### src/rtl/fetch_pc_unit.sv
// Fetch front end: owns the PC, issues one imem request at a time, holds the fetched instruction for decode.
// Latency: request to if_valid is gnt + rvalid + 1 cycle; a downstream stall (if_ready low) freezes everything in S_HOLD.
module fetch_pc_unit #(
    parameter logic [31:0] RESET_PC  = 32'h0000_0000,
    parameter logic [31:0] NOP_INSTR = 32'h0000_0013
) (
    input  logic        clk,
    input  logic        rst,
    input  logic        redirect_valid,
    input  logic [31:0] redirect_target,
    output logic        imem_req,
    output logic [31:0] imem_addr,
    input  logic        imem_gnt,
    input  logic        imem_rvalid,
    input  logic [31:0] imem_rdata,
    output logic        if_valid,
    input  logic        if_ready,
    output logic [31:0] if_pc,
    output logic [31:0] if_instr,
    output logic        misalign
);

    typedef enum logic [1:0] {S_IDLE, S_REQ, S_RESP, S_HOLD} state_t;

    state_t      state_q, state_d;
    logic [31:0] pc_q, pc_d;
    logic [31:0] req_pc_q, req_pc_d;
    logic [31:0] if_pc_q, if_pc_d;
    logic [31:0] if_instr_q, if_instr_d;
    logic        kill_q, kill_d;
    logic        if_valid_q, if_valid_d;
    logic        misalign_q, misalign_d;

    always_ff @(posedge clk or posedge rst) begin
        if (rst) begin
            state_q    <= S_IDLE;
            pc_q       <= RESET_PC;
            req_pc_q   <= RESET_PC;
            if_pc_q    <= 32'h0;
            if_instr_q <= NOP_INSTR;
            kill_q     <= 1'b0;
            if_valid_q <= 1'b0;
            misalign_q <= 1'b0;
        end else begin
            state_q    <= state_d;
            pc_q       <= pc_d;
            req_pc_q   <= req_pc_d;
            if_pc_q    <= if_pc_d;
            if_instr_q <= if_instr_d;
            kill_q     <= kill_d;
            if_valid_q <= if_valid_d;
            misalign_q <= misalign_d;
        end
    end

    always_comb begin
        state_d    = state_q;
        pc_d       = pc_q;
        req_pc_d   = req_pc_q;
        if_pc_d    = if_pc_q;
        if_instr_d = if_instr_q;
        kill_d     = kill_q;
        if_valid_d = if_valid_q;
        misalign_d = 1'b0;

        if (redirect_valid) begin
            pc_d       = {redirect_target[31:2], 2'b00};
            misalign_d = |redirect_target[1:0];
            case (state_q)
                S_IDLE: state_d = S_REQ;
                S_REQ: begin
                    // A request granted this cycle still owes a response that must be dropped.
                    if (imem_gnt) begin
                        kill_d  = 1'b1;
                        state_d = S_RESP;
                    end
                end
                S_RESP: begin
                    if (imem_rvalid) begin
                        kill_d  = 1'b0;
                        state_d = S_REQ;
                    end else begin
                        kill_d = 1'b1;
                    end
                end
                default: begin
                    if_valid_d = 1'b0;
                    if_instr_d = NOP_INSTR;
                    state_d    = S_REQ;
                end
            endcase
        end else begin
            case (state_q)
                S_IDLE: state_d = S_REQ;
                S_REQ: begin
                    if (imem_gnt) begin
                        req_pc_d = pc_q;
                        pc_d     = pc_q + 32'd4;
                        state_d  = S_RESP;
                    end
                end
                S_RESP: begin
                    if (imem_rvalid) begin
                        if (kill_q) begin
                            kill_d  = 1'b0;
                            state_d = S_REQ;
                        end else begin
                            if_instr_d = imem_rdata;
                            if_pc_d    = req_pc_q;
                            if_valid_d = 1'b1;
                            state_d    = S_HOLD;
                        end
                    end
                end
                default: begin
                    if (if_ready) begin
                        if_valid_d = 1'b0;
                        if_instr_d = NOP_INSTR;
                        state_d    = S_REQ;
                    end
                end
            endcase
        end
    end

    assign imem_req  = (state_q == S_REQ);
    assign imem_addr = pc_q;
    assign if_valid  = if_valid_q;
    assign if_pc     = if_pc_q;
    assign if_instr  = if_instr_q;
    assign misalign  = misalign_q;

endmodule

### config.mk
export PLATFORM = asap7
export DESIGN_NAME = fetch_pc_unit
export DESIGN_NICKNAME = d
export VERILOG_FILES = /design/src/rtl/fetch_pc_unit.sv
export SDC_FILE = /design/constraint.sdc
export NUM_CORES = 1
export LEC_CHECK = 0
export BUFFER_PORTS_ARGS = -buffer_cell BUFx2_ASAP7_75t_R
export CORE_ASPECT_RATIO = 0.8
export CORE_UTILIZATION = 45
export CORNER = WC
export CTS_CLUSTER_DIAMETER = 15
export DETAILED_ROUTE_END_ITERATION = 16
export MAX_ROUTING_LAYER = M5
export PLACE_DENSITY_LB_ADDON = 0.05
export SLEW_MARGIN = 20
export SYNTH_ARGS = -nofsm -noshare
export SYNTH_HDL_FRONTEND = slang
export SYNTH_SLANG_ARGS = --single-unit
### constraint.sdc
# times in ps, capacitances in fF
create_clock -name clk -period 2380 [get_ports clk]
set_input_delay 119 -clock clk [delete_from_list [all_inputs] [get_ports clk]]
set_output_delay 119 -clock clk [all_outputs]
set_load 1 [all_outputs]
### asap7_excerpts/config.mk
# Some lines of asap7/config.mk
# A value set with ?= is a default, which the design's own settings replace.
export DONT_USE_CELLS          = *x1p*_ASAP7* *xp*_ASAP7*
export DONT_USE_CELLS          += SDF* ICG*
export IO_PLACER_H             ?= M4
export IO_PLACER_V             ?= M5
export PLACE_DENSITY ?= 0.60
export MIN_ROUTING_LAYER       ?= M2
export MIN_CLK_ROUTING_LAYER   ?= M4
export MAX_ROUTING_LAYER       ?= M7
### asap7_excerpts/tech.lef
# Some lines of asap7/lef/asap7_tech_1x_201209.lef
LAYER M2
  TYPE ROUTING ;
  DIRECTION HORIZONTAL ;
  WIDTH 0.018 ;
  PITCH 0.045 0.036 ;
END M2
LAYER M3
  TYPE ROUTING ;
  DIRECTION VERTICAL ;
  PITCH 0.036 ;
  WIDTH 0.018 ;
END M3
LAYER M4
  TYPE ROUTING ;
  DIRECTION HORIZONTAL ;
  PITCH 0.048 ;
  WIDTH 0.024 ;
END M4
LAYER M5
  TYPE ROUTING ;
  DIRECTION VERTICAL ;
  PITCH 0.048 ;
  WIDTH 0.024 ;
END M5
LAYER M6
  TYPE ROUTING ;
  DIRECTION HORIZONTAL ;
  PITCH 0.064 ;
  WIDTH 0.032 ;
END M6
LAYER M7
  TYPE ROUTING ;
  DIRECTION VERTICAL ;
  PITCH 0.064 ;
  WIDTH 0.032 ;
  TYPE ROUTING ;
  DIRECTION VERTICAL ;
END M7
# Some lines of asap7/lef/asap7sc7p5t_28_R_1x_220121a.lef
SITE asap7sc7p5t
  CLASS CORE ;
  SIZE 0.054 BY 0.270 ;
END asap7sc7p5t
### asap7_excerpts/setRC.tcl
# Some lines of asap7/setRC.tcl
# kohm/um and fF/um, for estimates until the routed wires are extracted.
set_layer_rc -layer M2 -resistance 4.62311E-02 -capacitance 1.84542E-01
set_layer_rc -layer M3 -resistance 3.63251E-02 -capacitance 1.53955E-01
set_layer_rc -layer M4 -resistance 2.03083E-02 -capacitance 1.89434E-01
set_layer_rc -layer M5 -resistance 1.93005E-02 -capacitance 1.71593E-01
set_layer_rc -layer M6 -resistance 1.18619E-02 -capacitance 1.76146E-01
set_layer_rc -layer M7 -resistance 1.25311E-02 -capacitance 1.47030E-01
set_wire_rc -signal -resistance 3.23151E-02 -capacitance 1.73323E-01
set_wire_rc -clock -resistance 5.13971E-02 -capacitance 1.44549E-01
### asap7_excerpts/cells.lib
/* An excerpt, not the whole library; the values are those that the flow read. It holds, for a
   selection of cell families, the type with the most total area after synthesis. It also covers
   part of the worst setup path after synthesis. Some of that path's arcs have their delay table, in
   full. The other tables are samples, cut to their first index points. Units and nominal
   conditions, the same in each file, are given once. Other cells, attributes and tables are
   omitted. */
/* asap7/lib/NLDM/asap7sc7p5t_INVBUF_RVT_SS_nldm_220122.lib.gz */
library (asap7sc7p5t_INVBUF_RVT_SS_nldm_211120) {
  delay_model : table_lookup;
  capacitive_load_unit (1,ff);
  leakage_power_unit : "1pW";
  time_unit : "1ps";
  voltage_unit : "1V";
  nom_temperature : 100;
  nom_voltage : 0.63;
  operating_conditions (PVT_0P63V_100C) {
    process : 1;
    temperature : 100;
    voltage : 0.63;
  }
  lu_table_template (delay_template_7x7_x1) {
    variable_1 : input_net_transition;
    variable_2 : total_output_net_capacitance;
  }
  cell (BUFx3_ASAP7_75t_R) {
    area : 0.08748;
    pin (Y) {
      direction : output;
      function : "A";
      timing () {
        related_pin : "A";
        timing_sense : positive_unate;
        timing_type : combinational;
        cell_fall (delay_template_7x7_x1) {
          index_1 ("5, 10, 20, 40, 80, 160, 320");
          index_2 ("1.44, 2.88, 5.76, 11.52, 23.04, 46.08, 92.16");
          values ( \
            "24.8193, 28.1881, 33.8516, 43.8214, 62.7618, 100.097, 174.548", \
            "26.432, 29.8185, 35.4588, 45.4512, 64.3912, 101.754, 176.216", \
            "30.0864, 33.4763, 39.1304, 49.1311, 68.0859, 105.434, 179.877", \
            "37.0392, 40.4033, 46.0787, 56.0753, 74.8951, 112.239, 186.67", \
            "47.6339, 51.3206, 57.2445, 67.4644, 86.3942, 123.388, 197.774", \
            "61.529, 65.5229, 72.0153, 82.5057, 101.724, 138.992, 212.794", \
            "79.2514, 83.8899, 91.0093, 102.165, 121.673, 158.937, 233.361" \
          );
        }
      }
    }
    pin (A) {
      direction : input;
      capacitance : 0.587707;
    }
  }
}
/* asap7/lib/NLDM/asap7sc7p5t_OA_RVT_SS_nldm_211120.lib.gz */
library (asap7sc7p5t_OA_RVT_SS_nldm_211120) {
  cell (OA21x2_ASAP7_75t_R) {
    area : 0.10206;
    leakage_power () {
      value : 2495.68;
    }
    pin (Y) {
      direction : output;
      function : "(A1 * B) + (A2 * B)";
    }
    pin (A1) {
      direction : input;
      capacitance : 0.513005;
    }
    pin (A2) {
      direction : input;
      capacitance : 0.542924;
    }
    pin (B) {
      direction : input;
      capacitance : 0.531608;
    }
  }
}
/* asap7/lib/NLDM/asap7sc7p5t_SEQ_RVT_SS_nldm_220123.lib */
library (asap7sc7p5t_SEQ_RVT_SS_nldm_220123) {
  power_lut_template (passive_power_template_7x1) {
    variable_1 : input_transition_time;
  }
  cell (DFFASRHQNx1_ASAP7_75t_R) {
    area : 0.37908;
    leakage_power () {
      value : 4004.39;
    }
    pin (QN) {
      direction : output;
      function : "IQN";
    }
    pin (CLK) {
      direction : input;
      capacitance : 0.433982;
      internal_power () {
        when : "(!D * !RESETN * !SETN * !QN)";
        rise_power (passive_power_template_7x1) {
          index_1 ("5, 10, 20");
          values ( \
            "0.212268, 0.210696, 0.208206" \
          );
        }
      }
    }
    pin (D) {
      direction : input;
      capacitance : 0.527811;
    }
    pin (RESETN) {
      direction : input;
      capacitance : 0.704025;
    }
    pin (SETN) {
      direction : input;
      capacitance : 1.02641;
    }
    ff (IQN,IQNN) {
      clear : "!SETN";
      clocked_on : "CLK";
      next_state : "!D";
      preset : "!RESETN";
    }
  }
}
/* asap7/lib/NLDM/asap7sc7p5t_SIMPLE_RVT_SS_nldm_211120.lib.gz */
library (asap7sc7p5t_SIMPLE_RVT_SS_nldm_211120) {
  lu_table_template (delay_template_7x7_x1) {
    variable_1 : input_net_transition;
    variable_2 : total_output_net_capacitance;
  }
  cell (NAND2x1_ASAP7_75t_R) {
    area : 0.08748;
    leakage_power () {
      value : 1019.9;
    }
    pin (Y) {
      direction : output;
      function : "(!A) + (!B)";
    }
    pin (A) {
      direction : input;
      capacitance : 0.924899;
    }
    pin (B) {
      direction : input;
      capacitance : 0.924444;
    }
  }
  cell (OR4x1_ASAP7_75t_R) {
    area : 0.10206;
    pin (Y) {
      direction : output;
      function : "(A) + (B) + (C) + (D)";
      timing () {
        related_pin : "A";
        timing_sense : positive_unate;
        timing_type : combinational;
        cell_fall (delay_template_7x7_x1) {
          index_1 ("5, 10, 20, 40, 80, 160, 320");
          index_2 ("0.72, 1.44, 2.88, 5.76, 11.52, 23.04, 46.08");
          values ( \
            "50.1902, 56.5222, 66.5801, 83.3008, 112.865, 169.198, 280.721", \
            "50.6596, 56.9817, 67.0799, 83.7848, 113.391, 169.679, 281.2", \
            "52.3696, 58.6737, 68.78, 85.5284, 115.071, 171.416, 282.938", \
            "57.2389, 63.5329, 73.6193, 90.342, 119.919, 176.262, 287.793", \
            "67.2633, 73.7112, 83.9587, 100.724, 130.36, 186.675, 298.191", \
            "81.4114, 87.9599, 98.5347, 115.88, 146.335, 202.887, 314.39", \
            "102.339, 109.308, 120.295, 138.114, 168.306, 225.757, 337.953" \
          );
        }
      }
    }
    pin (A) {
      direction : input;
      capacitance : 0.553988;
    }
    pin (B) {
      direction : input;
      capacitance : 0.50988;
    }
    pin (C) {
      direction : input;
      capacitance : 0.505853;
    }
    pin (D) {
      direction : input;
      capacitance : 0.524946;
    }
  }
}
-- Word level (Yosys, flattened, before mapping)
Cells that the tools add are included.
W data, S select, Z words.
- add/subtract/negate cells: 1
- multiply operators: 0
- div/mod/pow operators: 0
- $lt $le $gt $ge: 0
- equality and inequality tests: 8
- shift-type cells: 0
- muxes and demuxes: 30
- bitwise gates (word level): 2
- reductions and logical operators: 17
- operator list (operator ; count):
    $mux W32 ; 8
    $pmux W32 S2 ; 1
    $add A32 B3 Y32 const B ; 1
    $mux W2 ; 6
    $mux W1 ; 11
    $reduce_bool A2 Y1 ; 5
    $reduce_and A4 Y1 ; 2
    $ne A3 B3 Y1 const B ; 2
    $pmux W2 S3 ; 1
    $reduce_and A5 Y1 ; 1
    $reduce_bool A5 Y1 ; 1
    $ne A2 B2 Y1 const B ; 2
    $pmux W1 S2 ; 2
    $pmux W2 S2 ; 1
    $reduce_and A2 Y1 ; 2
    $reduce_or A2 Y1 ; 2
    $ne A3 B2 Y1 const B ; 1
    $reduce_and A3 Y1 ; 1
    $reduce_bool A3 Y1 ; 1
    $reduce_or A3 Y1 ; 1
    $eq A2 B1 Y1 const B ; 1
    $eq A2 B2 Y1 const B ; 1
    $logic_not A2 Y1 ; 1
    $ne A2 B1 Y1 const B ; 1
    $not A1 Y1 ; 2
- flip-flop bits (word level): 133
- bits in latches: 0
- memory bits (writable): 0
- bits in read-only memories: 0
- input port bits: 70
- output and inout port bits: 99
- logic and storage cells: 66
- memories kept: 0

-- Logic depth before layout (Yosys ltp)
- depth in word-level cells: 4
- gate-level depth with buffers: 7
- gate-level depth less buffers: 4

-- Worst setup path after synthesis
OpenSTA, ideal clock, no wires.
- path kind: register to register
- from: register pc_q[11], in the netlist imem_addr[11]
- to: register pc_q[15], in the netlist imem_addr[15]
- setup time: 10.9 ps
- data arrival time: 441.4 ps
- path slack: 1927.7 ps
- cell stages (with the launch flop): 7
- path buffers: 2
- cell sequence: DFFASRHQNx1 > OR4x1 > OR4x1 > BUFx3 > OR4x1 > OA211x2 > BUFx3
- word-level cells in the longest chain between the ends: 4
- ends and longest elaborated chain (what ; RTL line ; RTL):
    from (decl) ; 26 ; logic [31:0] pc_q, pc_d;
    from (signal assigned) ; 46 ; pc_q <= pc_d;
    $add A32 B3 Y32 ; 98 ; pc_d = pc_q + 32'd4;
    $mux W32 ; 96 ; if (imem_gnt) begin
    $mux W32 ; 93 ; case (state_q)
    $mux W32 ; 66 ; if (redirect_valid) begin
No other way between the ends. The select of a mux whose other input is x is not followed.
A chain may end at the register's enable or synchronous reset.

-- Worst setup path after layout
- from: input port redirect_valid
- to: register if_pc_q[2], in the netlist if_pc[2]
- word-level cells in the longest chain between the ends: 2
- ends and longest elaborated chain (what ; RTL line ; RTL):
    from (decl) ; 9 ; input logic redirect_valid,
    $not A1 Y1 (no source line) ; - ;
    $reduce_and A4 Y1 (no source line) ; - ;
    to (signal assigned) ; 48 ; if_pc_q <= if_pc_d;
    to (decl) ; 28 ; logic [31:0] if_pc_q, if_pc_d;
No other way between the ends.

-- Use of the excerpt's cells after synthesis
- instances and area (cell type ; count ; total area (um2)):
    DFFASRHQNx1 ; 127 ; 48.143
    OA21x2 ; 61 ; 6.226
    NAND2x1 ; 70 ; 6.124
    OR4x1 ; 24 ; 2.449
    BUFx3 ; 6 ; 0.525
    types not in the excerpt (28) ; 370 ; 33.884
    total ; 658 ; 97.351

-- Cell delays on the worst setup path before layout
OpenSTA, ideal clock, no wires.
- path kind: register to register
- clock arrival at the launching flip-flop: 0.0 ps
- arc by arc (cell type ; pins ; edges ; input transition (ps) ; fanout ; output load (fF) ; cell delay (ps) ; output arrival (ps)):
    DFFASRHQNx1 ; CLK to QN ; rise to fall ; 0.0 ; 8 ; 4.14 ; 111.0 ; 111.0
    OR4x1 ; A to Y ; fall to fall ; 71.8 ; 6 ; 3.42 ; 85.0 ; 196.0
    OR4x1 ; D to Y ; fall to fall ; 50.1 ; 1 ; 0.59 ; 63.1 ; 259.1
    BUFx3 ; A to Y ; fall to fall ; 21.2 ; 9 ; 6.06 ; 40.1 ; 299.2
    OR4x1 ; D to Y ; fall to fall ; 27.4 ; 1 ; 0.37 ; 57.8 ; 357.0
    OA211x2 ; C to Y ; fall to fall ; 19.8 ; 1 ; 0.59 ; 56.5 ; 413.4
    BUFx3 ; A to Y ; fall to fall ; 20.1 ; 1 ; 0.52 ; 28.0 ; 441.4
- data arrival time: 441.4 ps
- required time: 2369.1 ps
- path slack: 1927.7 ps

==> impl_metrics.ini <==
[floorplan]
die_area_um2 = 280
std_cell_rows = 48
boundaryPins = 169
die_width_um = 18.4
initial_core_util = 0.458
dieHeight_um = 15.2
core_um2 = 213

[timing]
tns_ps = 0
timing.final.crit_period_ps = 622
fmax_mhz = 1610
finalSetupViolCount = 0
rsz0062_at_grt = false
hold_viol_final = 0
finalCritPeriodShare = 0.261
worst-slew-pin-transition_ps = 227
slew_violations = 0
slew_headroom = 0.292
fin_skew_ps = 8.39

[cells_and_area]
areaGrowthSynthToFinish_pct = 23.3
stdcell_count = 1035
postLayoutCellArea_um2 = 120
nets = 996
antenna_cells = 0
utilization = 0.564
drive_gt1_frac = 0.351

[power]
power.density_nw_per_um2 = 1500
irDropWorstVdd_mv = 0.803
p_leak_nw = 1150

[detailed_routing]
drtIter0Drc = 151
vias_per_cell = 6.88
drc = 0
wl_m3_um = 983
ant_nets = 0
vias = 7124
drt_first_pass_iters = 4
wirelength_um = 2210
route.m4.wl_um = 180
wl_per_cell_um = 2.14
wl_m2_um = 942

[critical_path]
r2r-start = state_q[1]$_DFFE_PP0P_
cp-start-kind = input pin
critPathMaxStageDelay_ps = 116
r2r-end = imem_addr[23]$_DFFE_PP0P_
endpoint_kind = flip-flop
required_ps = 2462
r2r_slack_ps = 1771
crit_path_max_fanout = 42
criticalPathCategory = in2reg
crit_chain = BUFx2 -> BUFx2 -> INVx2 -> AND5x1 -> BUFx5 -> BUFx16f -> BUFx16f -> NAND2x1 -> OA21x2
arrival_ps = 704
reg2reg_depth = 5
cp_slowest_cell = BUFx2

[yosys]
yosysTopAreaCellShare = 0.495
ys_warn_count = 1
ys_seq_area_frac = 0.495
synth_area_leader_cell = DFFASRHQNx1
ys_ff_latch = 127
synthCells = 658
synth_area_per_cell_um2 = 0.148
yosysMostFrequentCell = DFFASRHQNx1
synth_area_um2 = 97.4
synth_ff_type = DFFASRHQNx1
async_flop_share = 1.00
netlist_top_cells_area = DFFASRHQNx1, OA21x2, NAND2x1
synth_cell_types = 33
ys_top_cells_by_count = DFFASRHQNx1, INVx1, NAND2x1

[global_routing]
track_usage = 0.126
grt_pass1_wl_um = 3440
grt_pass1_vias = 6572
grt_max_degree = 90
grt_remaining_overflow = 0

[place]
gp_congestion = 0.613
io_buffers = 164
post_dp_cell_area_um2 = 114
hpwl_um = 1610
place_inst = 1001

[hold_path]
hold_path.class = in2reg
min_to = if_instr[17]$_DFFE_PP0P_
holdCritStartpoint = imem_rdata[17]
hold_path_depth = 2

[cts]
path_clk_slew_ps = 22
cts_tree = built
cts_setup_buffers = 0
ctsRootBufferMaster = BUFx4
htreeDepth = 4
cts_inserted_buffers = 17
cts-resized-gates = 0
hold_buffers = 0
clock_path_buffers = 2
cts_sinks = 127
clock_latency_ps = 124

[job]
maxCapViolCount = 0

[status]
outcome = complete, no violations
sequential cells by signal, summed over array words and instances (netlist names):
| name | count |
|---|---|
| if_pc | 30 |
| if_instr | 32 |
| if_valid | 1 |
| req_pc_q | 30 |
| kill_q | 1 |
| imem_addr | 30 |
| state_q | 2 |
| misalign | 1 |
placed cells by master (no fill, tap or decap), drive strengths merged, types with 24 or more instances in the layout:
| cell | instances |
|---|---|
| OA21 | 61 |
| DFFASRHQN | 127 |
| OR4 | 24 |
| INV | 121 |
| NAND2 | 70 |
| AO22 | 35 |
| TIEHI | 127 |
| BUF | 196 |
per-layer routing:
layer  up-vias  part of all wire  track usage
M6           0                 0            -
M3         452              0.44        0.172
M7           -                 0            -
M1        2615                 -            -
M2        3940              0.43        0.245
M5           0             0.048       0.0311
M4         117             0.081       0.0295
worst max-delay path: cells and delay by family:
family	cells	cell delay, ps
buffers and inverters	6	413
and+or+nand+nor	2	104
AOI/OAI and AO/OA	1	34
area by class of cell:
cell class | count | area [µm²]
Multi-Input combinational cell | 364 | 39.9
Inverter | 112 | 4.96
Tap cell | 96 | 2.80
Clock inverter | 9 | 0.875
Timing Repair Buffer | 173 | 13.2
Sequential cell | 127 | 48.1
Clock buffer | 23 | 4.40
Tie cell | 131 | 5.73
Fill cell | 1178 | 92.7
how the worst max path moves through the flow:
stage / from / end / slack, ps / depth (start not counted)
floorplan: rst / if_instr[0]$_DFFE_PP1P_ / 1483 / 1
global placement: redirect_valid / if_pc[8]$_DFFE_PP0P_ / 1661 / 6
detailed placement: redirect_valid / if_pc[22]$_DFFE_PP0P_ / 1661 / 6
CTS: state_q[1]$_DFFE_PP0P_ / imem_addr[23]$_DFFE_PP0P_ / 1769 / 5
global route: redirect_valid / if_pc[2]$_DFFE_PP0P_ / 1736 / 9
finish: redirect_valid / if_pc[2]$_DFFE_PP0P_ / 1758 / 9
cell families after synthesis:
group	Yosys count	synth area share
AO/OA/AOI/OAI	149	0.195
XOR/XNOR	5	0.00824
buffers and inverters	165	0.0944
flip-flops	127	0.495
other	2	0.000899
AND/OR/NAND/NOR	210	0.207
power breakdown:
part	switching, mW	leakage (nW)	total [mW]	internal, mW
Combinational	0.0261	760	0.0550	0.0282
Clock	0.0213	105	0.0529	0.0315
Sequential	0.0105	286	0.0720	0.0612
Total	0.0579	1150	0.180	0.121
per-stage QoR:
step	total power [mW]	hold WS [ps]	setup slack [ps]
after global placement	0.127	82.7	1661
after floorplan	0.113	80.3	1483
after detailed placement	0.128	83.5	1661
final	0.180	23.9	1758
after CTS	0.181	20.4	1769
after global routing	0.187	14.1	1736
Note: power is estimated with default switching activity, not from simulation.
